[src/rtl/gpu_pixel_writer.sv]
// Rasteriser pixel sink: range-checks pixels, buffers {addr,rgb} in a small FIFO, drains to SRAM via req/ack.
// Latency: accept at edge N into an empty FIFO gives mem_req_o at edge N+1; pix_ready_o = !full.
`ifndef WIDTH_BITS
`define WIDTH_BITS 10
`endif
`ifndef HEIGHT_BITS
`define HEIGHT_BITS 9
`endif
`ifndef CHANNEL_BITS
`define CHANNEL_BITS 8
`endif

module gpu_pixel_writer_fifo #(
  parameter int WIDTH = 8,
  parameter int DEPTH = 4
) (
  input  logic                     clk,
  input  logic                     n_rst,
  input  logic                     push,
  input  logic [WIDTH-1:0]         push_dat,
  input  logic                     pop,
  output logic [WIDTH-1:0]         head_dat,
  output logic [WIDTH-1:0]         next_dat,
  output logic [$clog2(DEPTH):0]   count,
  output logic                     full
);
  localparam int PW = $clog2(DEPTH);

  logic [WIDTH-1:0] mem [DEPTH];
  logic [PW-1:0]    wr_ptr;
  logic [PW-1:0]    rd_ptr;
  logic [PW-1:0]    rd_nxt;
  logic             do_push;
  logic             do_pop;

  assign full     = (count == (PW+1)'(DEPTH));
  assign do_push  = push && !full;
  assign do_pop   = pop && (count != '0);
  assign rd_nxt   = rd_ptr + 1'b1;
  assign head_dat = mem[rd_ptr];
  // Entry behind the head, so the writer can reload without a bubble on pop.
  assign next_dat = mem[rd_nxt];

  always_ff @(posedge clk or negedge n_rst) begin
    if (!n_rst) begin
      wr_ptr <= '0;
      rd_ptr <= '0;
      count  <= '0;
    end else begin
      if (do_push) wr_ptr <= wr_ptr + 1'b1;
      if (do_pop)  rd_ptr <= rd_nxt;
      case ({do_push, do_pop})
        2'b10:   count <= count + 1'b1;
        2'b01:   count <= count - 1'b1;
        default: count <= count;
      endcase
    end
  end

  always_ff @(posedge clk) begin
    if (do_push) mem[wr_ptr] <= push_dat;
  end
endmodule

module gpu_pixel_writer #(
  parameter int SCREEN_W   = 640,
  parameter int SCREEN_H   = 480,
  parameter int ADDR_BITS  = 19,
  parameter int FIFO_DEPTH = 4
) (
  input  logic                         clk,
  input  logic                         n_rst,
  input  logic                         pix_valid_i,
  input  logic [`WIDTH_BITS-1:0]       x_i,
  input  logic [`HEIGHT_BITS-1:0]      y_i,
  input  logic [`CHANNEL_BITS-1:0]     r_i,
  input  logic [`CHANNEL_BITS-1:0]     g_i,
  input  logic [`CHANNEL_BITS-1:0]     b_i,
  output logic                         pix_ready_o,
  output logic                         mem_req_o,
  output logic [ADDR_BITS-1:0]         mem_addr_o,
  output logic [3*`CHANNEL_BITS-1:0]   mem_data_o,
  input  logic                         mem_ack_i,
  output logic                         busy_o,
  output logic [7:0]                   drop_cnt_o
);
  localparam int XW   = `WIDTH_BITS;
  localparam int YW   = `HEIGHT_BITS;
  localparam int DW   = 3*`CHANNEL_BITS;
  localparam int EW   = ADDR_BITS + DW;
  localparam int CNTW = $clog2(FIFO_DEPTH) + 1;
  localparam logic [XW-1:0] X_LIM = XW'(SCREEN_W);
  localparam logic [YW-1:0] Y_LIM = YW'(SCREEN_H);

  typedef enum logic {IDLE, WRITE} state_t;

  state_t              state;
  state_t              state_nxt;
  logic                full;
  logic [CNTW-1:0]     count;
  logic [EW-1:0]       head_dat;
  logic [EW-1:0]       next_dat;
  logic [EW-1:0]       push_dat;
  logic [EW-1:0]       load_dat;
  logic [ADDR_BITS-1:0] pix_addr;
  logic                off_screen;
  logic                accept;
  logic                push;
  logic                pop;
  logic                load;

  assign pix_ready_o = !full;
  assign accept      = pix_valid_i && pix_ready_o;
  assign off_screen  = (x_i >= X_LIM) || (y_i >= Y_LIM);
  assign push        = accept && !off_screen;
  assign pix_addr    = ADDR_BITS'(y_i) * ADDR_BITS'(SCREEN_W) + ADDR_BITS'(x_i);
  assign push_dat    = {pix_addr, r_i, g_i, b_i};
  assign mem_req_o   = (state == WRITE);
  assign busy_o      = (count != '0) || (state == WRITE);

  gpu_pixel_writer_fifo #(
    .WIDTH (EW),
    .DEPTH (FIFO_DEPTH)
  ) u_fifo (
    .clk      (clk),
    .n_rst    (n_rst),
    .push     (push),
    .push_dat (push_dat),
    .pop      (pop),
    .head_dat (head_dat),
    .next_dat (next_dat),
    .count    (count),
    .full     (full)
  );

  // The head entry stays in the FIFO until acked; on ack the register reloads
  // from the following entry, or straight from a same-cycle push.
  always_comb begin
    state_nxt = state;
    load      = 1'b0;
    load_dat  = head_dat;
    pop       = 1'b0;
    case (state)
      IDLE: begin
        if (count != '0) begin
          state_nxt = WRITE;
          load      = 1'b1;
        end
      end
      WRITE: begin
        if (mem_ack_i) begin
          pop = 1'b1;
          if (count > CNTW'(1)) begin
            load     = 1'b1;
            load_dat = next_dat;
          end else if (push) begin
            load     = 1'b1;
            load_dat = push_dat;
          end else begin
            state_nxt = IDLE;
          end
        end
      end
      default: state_nxt = IDLE;
    endcase
  end

  always_ff @(posedge clk or negedge n_rst) begin
    if (!n_rst) begin
      state      <= IDLE;
      mem_addr_o <= '0;
      mem_data_o <= '0;
    end else begin
      state <= state_nxt;
      if (load) begin
        mem_addr_o <= load_dat[EW-1 -: ADDR_BITS];
        mem_data_o <= load_dat[DW-1:0];
      end
    end
  end

  always_ff @(posedge clk or negedge n_rst) begin
    if (!n_rst) begin
      drop_cnt_o <= '0;
    end else if (accept && off_screen && (drop_cnt_o != 8'hFF)) begin
      drop_cnt_o <= drop_cnt_o + 8'd1;
    end
  end
endmodule
[config.mk]
export PLATFORM = ihp-sg13g2
export DESIGN_NAME = gpu_pixel_writer
export DESIGN_NICKNAME = d
export VERILOG_FILES = /design/src/rtl/gpu_pixel_writer.sv
export SDC_FILE = /design/constraint.sdc
export NUM_CORES = 1
export LEC_CHECK = 0
export ABC_AREA = 1
export BUFFER_PORTS_ARGS = -buffer_cell sg13g2_buf_4
export CORE_AREA = 20 20 253 256
export DETAILED_ROUTE_END_ITERATION = 6
export DIE_AREA = 0 0 273 276
export PLACE_DENSITY = 0.68
export RECOVER_POWER = 50
export SLEW_MARGIN = 25
export SYNTH_ARGS = -nofsm -noshare
export SYNTH_HDL_FRONTEND = slang
export SYNTH_SLANG_ARGS = --single-unit
[constraint.sdc]
create_clock -name clk -period 1.3 [get_ports clk]
set_input_delay 0.065 -clock clk [delete_from_list [all_inputs] [get_ports clk]]
set_output_delay 0.065 -clock clk [all_outputs]
set_load 0.05 [all_outputs]
==> metrics.txt, run 1 <==
CTS buffer count=38; clock skew=between 0.007 and 0.008 ns; Longest Clk Path Bufs=3; H-tree depth=3; Final min period=1.29 ns; Metal2 Wirelength=24.6 mm; CP Launch Type=flop; synthesized area per cell=15.3 um2; hold_sp=b_i[1]; Layout area overhead=36.5%; # fillers=approximately 3000; # nets final=1953; outcome=completed; Ys Warns=1; fin crit share=0.994; Antenna Nets Post-Route=0; die extent in x=273 um; Post-DP HPWL=roughly 37 mm; Die Y=276 um; final core utilization=0.545; worst-skew pair later-pin latency=0.30 ns; Slew HR=0.884; CTS tree=done; combinational power share=0.373; Sink Count=231; fmax=0.774 GHz; Inst Count DP=1839; die area=75300 um2; Initial Utilization=0.399; sequential share of the synthesized area=0.528; Total GRT Usage=0.0819; global-route wire length before repair=between 70 and 80 mm; footprint of the multi-input gates=8950 um2; WS Path Type=flop to flop; r2r setup slk=0.008 ns; Slew Limit Fails=0; largest net degree at the start of global routing=9; FF+latch area=11300 um2; hold depth=3; R2R Path Start=u_fifo.count[1]$_DFFE_PN0P_; Psw=0.0112 W; Power Density=1210 nW/um2; P_int=0.0242 W; num ports=101; IO Port Bufs=100; CP Capture Type=flop; RR Endpoint=u_fifo.mem[1][7]$_DFFE_PP_; Yosys cell types=33; VDD IR-drop max=21200 uV; Metal4 WL=2.12 mm; Clock power frac=0.176; Crit path required time=roughly 1.5 ns; sw frac=0.317; vias in the first global route=11300; total gr overflow=0; n_diodes=0; final WL=a little under 50 mm; critical path data arrival time=1.45 ns; Hold WS=0.0196 ns; worst r2r path cells=11; Vias/cell=5.99; part of the power in registers=0.451; max_cap viols=0; Avg WL per Cell=25.6 um; Post-Syn Area=21400 um2; flops & latches, synth=~230; Least-Margin Pin Slew=0.290 ns; final hold viol count=0; Iteration-0 DRC Markers=616; first-pass iteration count of the detailed router=5; RSZ-0062 raised after global routing=true; row count=61; fin cells=1908; layout cell share with drive strength beyond 1=0.183; DRC Markers=0; number of well taps=0; initial antenna violation count=0; core footprint=53700 um2; Post-Synthesis Cells=1397; clock slew at the register clock pins of the worst setup and hold paths=approximately 0.03 ns; setup_tns=0 ns; HP Class=input pin to flop; worst-path fanout max=8; max-fanout violation count=0; Metal3 WL post-DR=22.0 mm; final setup vio count=0; Clock Tree Root=buf_8; Hold Path Sink=u_fifo.mem[0][1]$_DFFE_PP_; P_leak=1750 nW; gp weighted congestion=0.513; via count=11400; Top Metal Used=Metal5
synth_stat cells:
library cell / count / share of area
nor2_1: 235 / 0.080
dfrbpq_1: 231 / 0.53
a21oi_1: 209 / 0.088
a22oi_1: 197 / 0.10
inv_1: 110 / 0.028
nand2_1: 89 / 0.030
o21ai_1: 89 / 0.038
buf_1: 88 / 0.030
xnor2_1: 24 / 0.016
nand3_1: 22 / 0.0093
nand2_2: 20 / 0.010
buf_2: 12 / 0.0051
nor2b_1: 12 / 0.0051
nand2b_1: 9 / 0.0038
xor2_1: 9 / 0.0061
nor3_1: 8 / 0.0034
a221oi_1: 5 / 0.0034
nor2_2: 5 / 0.0025
buf_4: 4 / 0.0027
and3_1: 3 / 0.0018
a21oi_2: 2 / 0.0014
and2_1: 2 / 0.00085
nor4_1: 2 / 0.0010
a21o_1: 1 / 0.00059
inv_2: 1 / 0.00034
mux2_1: 1 / 0.00085
nand2b_2: 1 / 0.00068
nand3b_1: 1 / 0.00059
nand4_1: 1 / 0.00051
nor2b_2: 1 / 0.00059
or2_1: 1 / 0.00042
or4_1: 1 / 0.00068
tiehi: 1 / 0.00034
critical path, cell delays in order (launching register included):
cell	delay (ns)
dfrbpq_1	0.18
nor2_2	0.04
nand2_2	0.04
and2_1	0.10
nand2_2	0.10
inv_4	0.05
buf_8	0.07
nand3_1	0.14
buf_4	0.14
buf_16	0.10
buf_16	0.08
o21ai_1	0.10
state kept, by name, indices dropped and copies added (netlist names):
register	cells
drop_cnt_o	8
mem_addr_o	19
mem_data_o	24
mem_req_o	1
u_fifo.count	3
u_fifo.mem	172
u_fifo.rd_ptr	2
u_fifo.wr_ptr	2
metal layers:
metal,vias up,global-route usage
Metal2,5162,0.191
Metal5,-,0
Metal3,387,0.139
Metal4,6,0.00197
Metal1,5871,-
power by group through the flow:
stage | clock network (W) | registers, W | logic, W
floorplan | 0 | 0.0168 | 0.00635
global placement | 0 | 0.0160 | 0.0119
detailed placement | 0 | 0.0161 | 0.0122
CTS | 0.00630 | 0.0160 | 0.0125
global route | 0.00656 | 0.0163 | 0.0144
finish | 0.00624 | 0.0160 | 0.0132
per-stage QoR:
| stage | worst slack (ns) | total power [W] | area (um2) |
|---|---|---|---|
| 5_1_grt | -0.0814 | 0.0373 | 29300 |
| 4_1_cts | 0.000348 | 0.0348 | 28400 |
| 2_1_floorplan | -0.118 | 0.0231 | 22900 |
| 3_3_place_gp | -0.146 | 0.0279 | 26500 |
| 6_report | 0.00777 | 0.0355 | 29300 |
| 3_5_place_dp | -0.203 | 0.0283 | 26500 |
cells by family after synthesis:
family / share of synthesized area
multiplexers: 0.000847
AND/OR/NAND/NOR: 0.151
AO/OA/AOI/OAI: 0.231
other: 0.000339
buffers and inverters: 0.0659
XOR/XNOR: 0.0224
flip-flops: 0.528
worst max path at each step:
| stage | startpoint | to | cells past startpoint | slack [ns] |
|---|---|---|---|---|
| after detailed placement | y_i[0] | mem_addr_o[18]$_DFFE_PN0P_ | 22 | -0.20 |
| after CTS | u_fifo.count[0]$_DFFE_PN0P_ | mem_data_o[1]$_DFFE_PN0P_ | 13 | 0.0003 |
| final | u_fifo.count[1]$_DFFE_PN0P_ | u_fifo.mem[1][7]$_DFFE_PP_ | 11 | 0.008 |
| after global placement | y_i[0] | mem_addr_o[18]$_DFFE_PN0P_ | 22 | -0.15 |
| after global routing | u_fifo.count[1]$_DFFE_PN0P_ | mem_data_o[1]$_DFFE_PN0P_ | 13 | -0.08 |
| after floorplan | u_fifo.count[0]$_DFFE_PN0P_ | mem_addr_o[11]$_DFFE_PN0P_ | 13 | -0.12 |
layout make-up:
| type | instances | share of cell area |
|---|---|---|
| repair buffers | 402 | 0.186 |
| clock inverters | 1 | 0.000186 |
| tie cells | 172 | 0.0427 |
| inverters | 111 | 0.0217 |
| multi-input cells | 950 | 0.306 |
| flip-flops and latches | 231 | 0.387 |
| clock buffers | 41 | 0.0569 |
cell usage in the layout, fill, tap and decap left out, types with 9 or more instances in the layout:
cell type	instances
buf_8	81
xnor2_1	24
tiehi	172
a22oi_1	197
inv_1	105
buf_2	48
a21oi_1	199
nor2_2	47
buf_16	51
dfrbpq_1	226
nand2b_1	9
buf_1	192
nor2_1	193
o21ai_1	89
nor2b_1	10
xor2_1	9
nand2_2	27
buf_4	65
a21oi_2	12
nand3_1	22
nand2_1	82
repair_timing:
item	4_1_cts	5_1_grt
endpoints found under the setup margin	97	174
hold endpoints to repair	11	1
hold buffers	5	1
resized for setup	23	150
setup buffers	1	21
pin swaps	5	53
Power figures use the tool's default switching activity.
==> run 2: changes to the inputs <==
--- a/config.mk
+++ b/config.mk
@@ -10,9 +10,11 @@
 export CORE_AREA = 20 20 253 256
 export DETAILED_ROUTE_END_ITERATION = 6
 export DIE_AREA = 0 0 273 276
+export HOLD_SLACK_MARGIN = 0.05
 export PLACE_DENSITY = 0.68
 export RECOVER_POWER = 50
 export SLEW_MARGIN = 25
 export SYNTH_ARGS = -nofsm -noshare
 export SYNTH_HDL_FRONTEND = slang
 export SYNTH_SLANG_ARGS = --single-unit
+export TNS_END_PERCENT = 30
==> metrics.txt, run 2 (synthesized netlist as in run 1, its figures left out) <==
gp weighted congestion=0.512 (was 0.513); post-route cell area=29600 um2 (was 29300 um2); worst-path fanout max=7 (was 8); first-pass iteration count of the detailed router=5 (unchanged); setup slack after layout=-0.0200 ns (was 0.00777 ns); Power, Total=0.0355 W (about the same); core footprint=53700 um2 (unchanged); critical path data arrival time=1.48 ns (was 1.45 ns); WS Path Type=flop to flop (unchanged); most frequent cells in the layout=226 x dfrbpq_1, 197 x a22oi_1, 190 x nor2_1 (was 226 x dfrbpq_1, 199 x a21oi_1, 197 x a22oi_1); Power Density=1200 nW/um2 (was 1210 nW/um2); slowest stage cell, crit path=dfrbpq_2 (was dfrbpq_1); row count=61 (unchanged); crit-path max cell delay=0.19 ns (was 0.18 ns); CP Capture Type=flop (unchanged); n_diodes=0 (unchanged); final core utilization=0.552 (was 0.545); Metal3 WL post-DR=21.9 mm (was 22.0 mm); die area=75300 um2 (unchanged); initial antenna violation count=0 (unchanged); Metal4 WL=2.13 mm (was 2.12 mm); Layout area overhead=38.2% (was 36.5%); WP buf/inv=3 (was 5); clock skew=0.00768 ns (was 0.00701 ns); die extent in x=273 um (unchanged); Inst Count DP=1833 (was 1839); Vias/cell=5.97 (was 5.99); Total GRT Usage=0.0852 (was 0.0819); outcome=finished with violations (was completed); Biggest register=u_fifo.mem (unchanged); final setup vio count=12 (was 0); H-tree depth=3 (unchanged); CTS tree=done (unchanged); Crit path required time=1.46 ns (about the same); RSZ-0062 raised after global routing=true (unchanged); commonest non-fill, non-tap cell in the layout=dfrbpq_1 (unchanged); DRC Markers=0 (unchanged); max-fanout violation count=0 (unchanged); Initial Utilization=0.399 (unchanged); clock slew at the register clock pins of the worst setup and hold paths=0.03 ns (about the same); IO Port Bufs=100 (unchanged); # nets final=1972 (was 1953); final hold viol count=0 (unchanged); Slew HR=0.866 (was 0.884); VDD IR-drop max=19000 uV (was 21200 uV); top flop regs=u_fifo.mem: 172 flops, mem_data_o: 24 flops, mem_addr_o: 19 flops (unchanged); total gr overflow=0 (unchanged); P_leak=1740 nW (was 1750 nW); fmax=0.758 GHz (was 0.774 GHz); vias in the first global route=11600 (was 11300); Top Family by Delay on Critical Path=simple AND/OR/NAND/NOR gates (was buffers and inverters); layout cell share with drive strength beyond 1=0.197 (was 0.183); fin crit share=1.02 (was 0.994); Slew Limit Fails=0 (unchanged); most used cell, CP=nor2_2; via count=11500 (was 11400); Avg WL per Cell=25.6 um (about the same); Metal2 Wirelength=25.3 mm (was 24.6 mm); Sink Count=231 (unchanged); # fillers=2889 (was 2964); failing checks=setup timing; Placed Area=26400 um2 (was 26500 um2); num ports=101 (unchanged); Clock Tree Root=buf_8 (unchanged); Longest Clk Path Bufs=3 (unchanged); worst-skew pair later-pin latency=0.29 ns (was 0.30 ns); max_cap viols=0 (unchanged); max reg flops=172 (unchanged); Post-DP HPWL=37.1 mm (was 36.9 mm); Iteration-0 DRC Markers=589 (was 616); largest net degree at the start of global routing=9 (unchanged); Final min period=1.32 ns (was 1.29 ns); CTS buffer count=38 (unchanged); global-route wire length before repair=77.1 mm (was 74.0 mm); Die Y=276 um (unchanged); worst-path cell chain=nor2_2, nand2_2, and2_2, nand2_2, inv_4, nor2_2, nor2_2, nor2_2, buf_8, buf_8, a21oi_2, a22oi_1 (was nor2_2, nand2_2, and2_1, nand2_2, inv_4, buf_8, nand3_1, buf_4, buf_16, buf_16, o21ai_1); HP Class=input pin to flop (unchanged); CP Launch Type=flop (unchanged); number of well taps=0 (unchanged); Least-Margin Pin Slew=0.335 ns (was 0.290 ns); Antenna Nets Post-Route=0 (unchanged); fin cells=1927 (was 1908); final WL=49.3 mm (was 48.9 mm)
[run 2: worst min-delay path, delay by kind of cell]
kind	cells	cell delay, ns
buffers and inverters	2	0.18
AO/OA/AOI/OAI	1	0.08
[run 2: stage by stage]
stage          setup TNS (ns)  setup slack, ns  hold slack, ns
2_1_floorplan           -9.40           -0.118           0.162
5_1_grt                -11.85           -0.137          0.0717
3_5_place_dp           -21.42           -0.208           0.293
4_1_cts                -0.138          -0.0230          0.0601
3_3_place_gp           -13.62           -0.175           0.285
6_report               -0.112          -0.0200          0.0733
[run 2: final timing paths]
path | from | to | slack [ns] | cells after the start
setup reg to reg | u_fifo.count[1]$_DFFE_PN0P_ | mem_addr_o[13]$_DFFE_PN0P_ | -0.02 | 12
setup / recovery | u_fifo.count[1]$_DFFE_PN0P_ | mem_addr_o[13]$_DFFE_PN0P_ | -0.02 | 12
hold / removal | b_i[0] | u_fifo.mem[3][0]$_DFFE_PP_ | 0.07 | 3
min in group asynchronous | n_rst | mem_data_o[9]$_DFFE_PN0P_ | 0.60 | 2
hold reg to reg | drop_cnt_o[1]$_DFFE_PN0P_ | drop_cnt_o[1]$_DFFE_PN0P_ | 0.29 | 1
max in group asynchronous | n_rst | drop_cnt_o[4]$_DFFE_PN0P_ | 0.21 | 4
[run 2: area by class of cell]
type                            instances  area [um2]  share of cell area
Tie cell                              172        1250              0.0421
Timing Repair Buffer                  421        5720               0.193
Clock buffer                           41        1660              0.0562
Sequential cell                       231       11300               0.382
Inverter                              111         635              0.0214
Clock inverter                          1        5.44            0.000184
Multi-Input combinational cell        950        9030               0.305
[run 2: what timing repair did]
action | 4_1_cts | 5_1_grt
setup endpoints to repair | 181 | 213
resized for setup | 43 | 142
setup buffers | 16 | 10
hold buffers | 31 | 0
hold endpoints to repair | 117 | 0
pin swaps | 8 | 28
[run 2: power by group]
part           internal (W)  total, W  switching [W]
registers            0.0144    0.0161        0.00175
logic               0.00583    0.0132        0.00735
clock network       0.00408   0.00623        0.00215
total                0.0243    0.0355         0.0112
[run 2: per-layer routing]
layer   share of wire  track usage
Metal2           0.51        0.206
Metal4          0.043     0.000845
Metal3           0.44        0.140
Metal5        0.00057            0
==> run 3: changes to the inputs <==
--- a/config.mk
+++ b/config.mk
@@ -10,7 +10,7 @@
 export CORE_AREA = 20 20 253 256
 export DETAILED_ROUTE_END_ITERATION = 6
 export DIE_AREA = 0 0 273 276
-export HOLD_SLACK_MARGIN = 0.05
+export HOLD_SLACK_MARGIN = 0.15
 export PLACE_DENSITY = 0.68
 export RECOVER_POWER = 50
 export SLEW_MARGIN = 25
==> metrics.txt, run 3 (synthesized netlist as in run 1, its figures left out) <==
Die Y=276 um (unchanged); worst slack, placed=-0.208 ns (unchanged); CTS buffer count=38 (unchanged); Final min period=1.32 ns (about the same); Antenna Nets Post-Route=0 (unchanged); critical path data arrival time=1.48 ns (about the same); Total GRT Usage=0.0852 (unchanged); final WL=49.3 mm (about the same); most frequent cells in the layout=226 x dfrbpq_1, 197 x a22oi_1, 190 x nor2_1 (unchanged); fin crit share=1.02 (about the same); initial antenna violation count=0 (unchanged); core footprint=53700 um2 (unchanged); final core utilization=0.552 (about the same); Vias/cell=5.99 (was 5.97); Longest Clk Path Bufs=3 (unchanged); max reg flops=172 (unchanged); Top Family by Delay on Critical Path=simple AND/OR/NAND/NOR gates (unchanged); worst-skew pair later-pin latency=0.29 ns (about the same); global route hottest layer=Metal2 (unchanged); outcome=finished with violations (unchanged); n_diodes=0 (unchanged); Metal3 usage=0.140 (unchanged); GR Util Metal4=0.000845 (unchanged); Clock power frac=0.175 (about the same); gp weighted congestion=0.512 (unchanged); final hold viol count=0 (unchanged); post-route cell area=29600 um2 (about the same); crit-path max cell delay=0.19 ns (about the same); Clock Tree Root=buf_8 (unchanged); Initial Utilization=0.399 (unchanged); part of the power in registers=0.454 (about the same); first-pass iteration count of the detailed router=6 (was 5); most used cell, CP=nor2_2 (unchanged); H-tree depth=3 (unchanged); fmax=0.758 GHz (about the same); Crit path depth=12 (unchanged); Power, Total=0.0355 W (about the same); CTS tree=done (unchanged); sw frac=0.317 (was 0.316); Iteration-0 DRC Markers=585 (was 589); layout cell share with drive strength beyond 1=0.197 (about the same); Hold WS=0.175 ns (was 0.0733 ns); top flop regs=u_fifo.mem: 172 flops, mem_data_o: 24 flops, mem_addr_o: 19 flops (unchanged); Psw=0.0112 W (about the same); Power Density=1200 nW/um2 (about the same); via count=11500 (about the same); P_int=0.0243 W (about the same); IO Port Bufs=100 (unchanged); largest net degree at the start of global routing=9 (unchanged); HP Class=input pin to flop (unchanged); Layout area overhead=38.3% (was 38.2%); row count=61 (unchanged); failing checks=setup timing (unchanged); GRT Metal2 Usage=0.206 (unchanged); slowest stage cell, crit path=dfrbpq_2 (unchanged); RSZ-0062 raised after global routing=true (unchanged); commonest non-fill, non-tap cell in the layout=dfrbpq_1 (unchanged); Slew HR=0.867 (was 0.866); combinational power share=0.371 (about the same); worst-path cell chain=nor2_2, nand2_2, and2_2, nand2_2, inv_4, nor2_2, nor2_2, nor2_2, buf_8, buf_8, a21oi_2, a22oi_1 (unchanged); WP buf/inv=3 (unchanged); Post-DP HPWL=37.1 mm (unchanged); die area=75300 um2 (unchanged); CP Launch Type=flop (unchanged); WS Path Type=flop to flop (unchanged); # nets final=1973 (was 1972); clock slew at the register clock pins of the worst setup and hold paths=0.03 ns (about the same); Sink Count=231 (unchanged); Least-Margin Pin Slew=0.334 ns (was 0.335 ns); CP Capture Type=flop (unchanged); Biggest register=u_fifo.mem (unchanged); setup slack after layout=-0.0196 ns (was -0.0200 ns); global-route wire length before repair=77.1 mm (unchanged); Crit path required time=1.46 ns (about the same); final setup vio count=12 (unchanged); Slew Limit Fails=0 (unchanged); P_leak=1740 nW (about the same); clock skew=0.00771 ns (was 0.00768 ns); total gr overflow=0 (unchanged); number of well taps=0 (unchanged); num ports=101 (unchanged); max-fanout violation count=0 (unchanged); worst-path fanout max=7 (unchanged); VDD IR-drop max=18900 uV (was 19000 uV); DRC Markers=0 (unchanged); Placed Area=26400 um2 (unchanged); die extent in x=273 um (unchanged); vias in the first global route=11600 (unchanged); worst r2r path cells=12 (unchanged); hold depth=5 (was 3); max_cap viols=0 (unchanged); Avg WL per Cell=25.6 um (about the same)
[run 3: layout make-up]
class	count	area, um2
clock buffers	41	1660
clock inverters	1	5.44
fillers	2888	24000
inverters	111	635
multi-input cells	950	9030
flip-flops and latches	231	11300
tie cells	172	1250
repair buffers	422	5730
[run 3: worst paths after layout]
path                                             startpoint                         end  slack [ns]
min in group asynchronous                             n_rst   mem_data_o[9]$_DFFE_PN0P_        0.60
worst min-delay path                              mem_ack_i  mem_addr_o[13]$_DFFE_PN0P_        0.17
max in group asynchronous                             n_rst   drop_cnt_o[4]$_DFFE_PN0P_        0.21
worst max-delay path            u_fifo.count[1]$_DFFE_PN0P_  mem_addr_o[13]$_DFFE_PN0P_       -0.02
worst min register to register    drop_cnt_o[1]$_DFFE_PN0P_   drop_cnt_o[1]$_DFFE_PN0P_        0.29
worst max register to register  u_fifo.count[1]$_DFFE_PN0P_  mem_addr_o[13]$_DFFE_PN0P_       -0.02
[run 3: through the flow]
step           std cells  setup TNS [ns]
2_1_floorplan       1568           -9.40
3_3_place_gp        1833          -13.62
3_5_place_dp        1833          -21.42
4_1_cts             1922          -0.138
5_1_grt             1928          -11.85
6_report            1928          -0.104
[run 3: repair_timing]
item                       CTS  global route
setup endpoints to repair  181           213
hold buffers                32             0
resized for setup           43           142
hold endpoints to repair   147             0
setup buffers               16            10
gates cloned                 0             0
pin swaps                    8            28
[run 3: power groups by stage]
stage               Sequential (W)  Clock [W]  Combinational [W]
floorplan                   0.0167          0            0.00634
global placement            0.0160          0             0.0117
detailed placement          0.0161          0             0.0120
CTS                         0.0161    0.00627             0.0125
global route                0.0164    0.00654             0.0144
finish                      0.0161    0.00623             0.0132
[run 3: tightest hold or removal path: stages]
cell	delay [ns]
buf_4	0.06
nand2_2	0.05
inv_1	0.11
o21ai_1	0.08
a22oi_1	0.06
[run 3: routing by layer]
metal | routed length (um) | share of wire
Metal2 | 25200 | 0.51
Metal3 | 21800 | 0.44
Metal4 | 2260 | 0.046
Metal5 | 3 | 0.000061
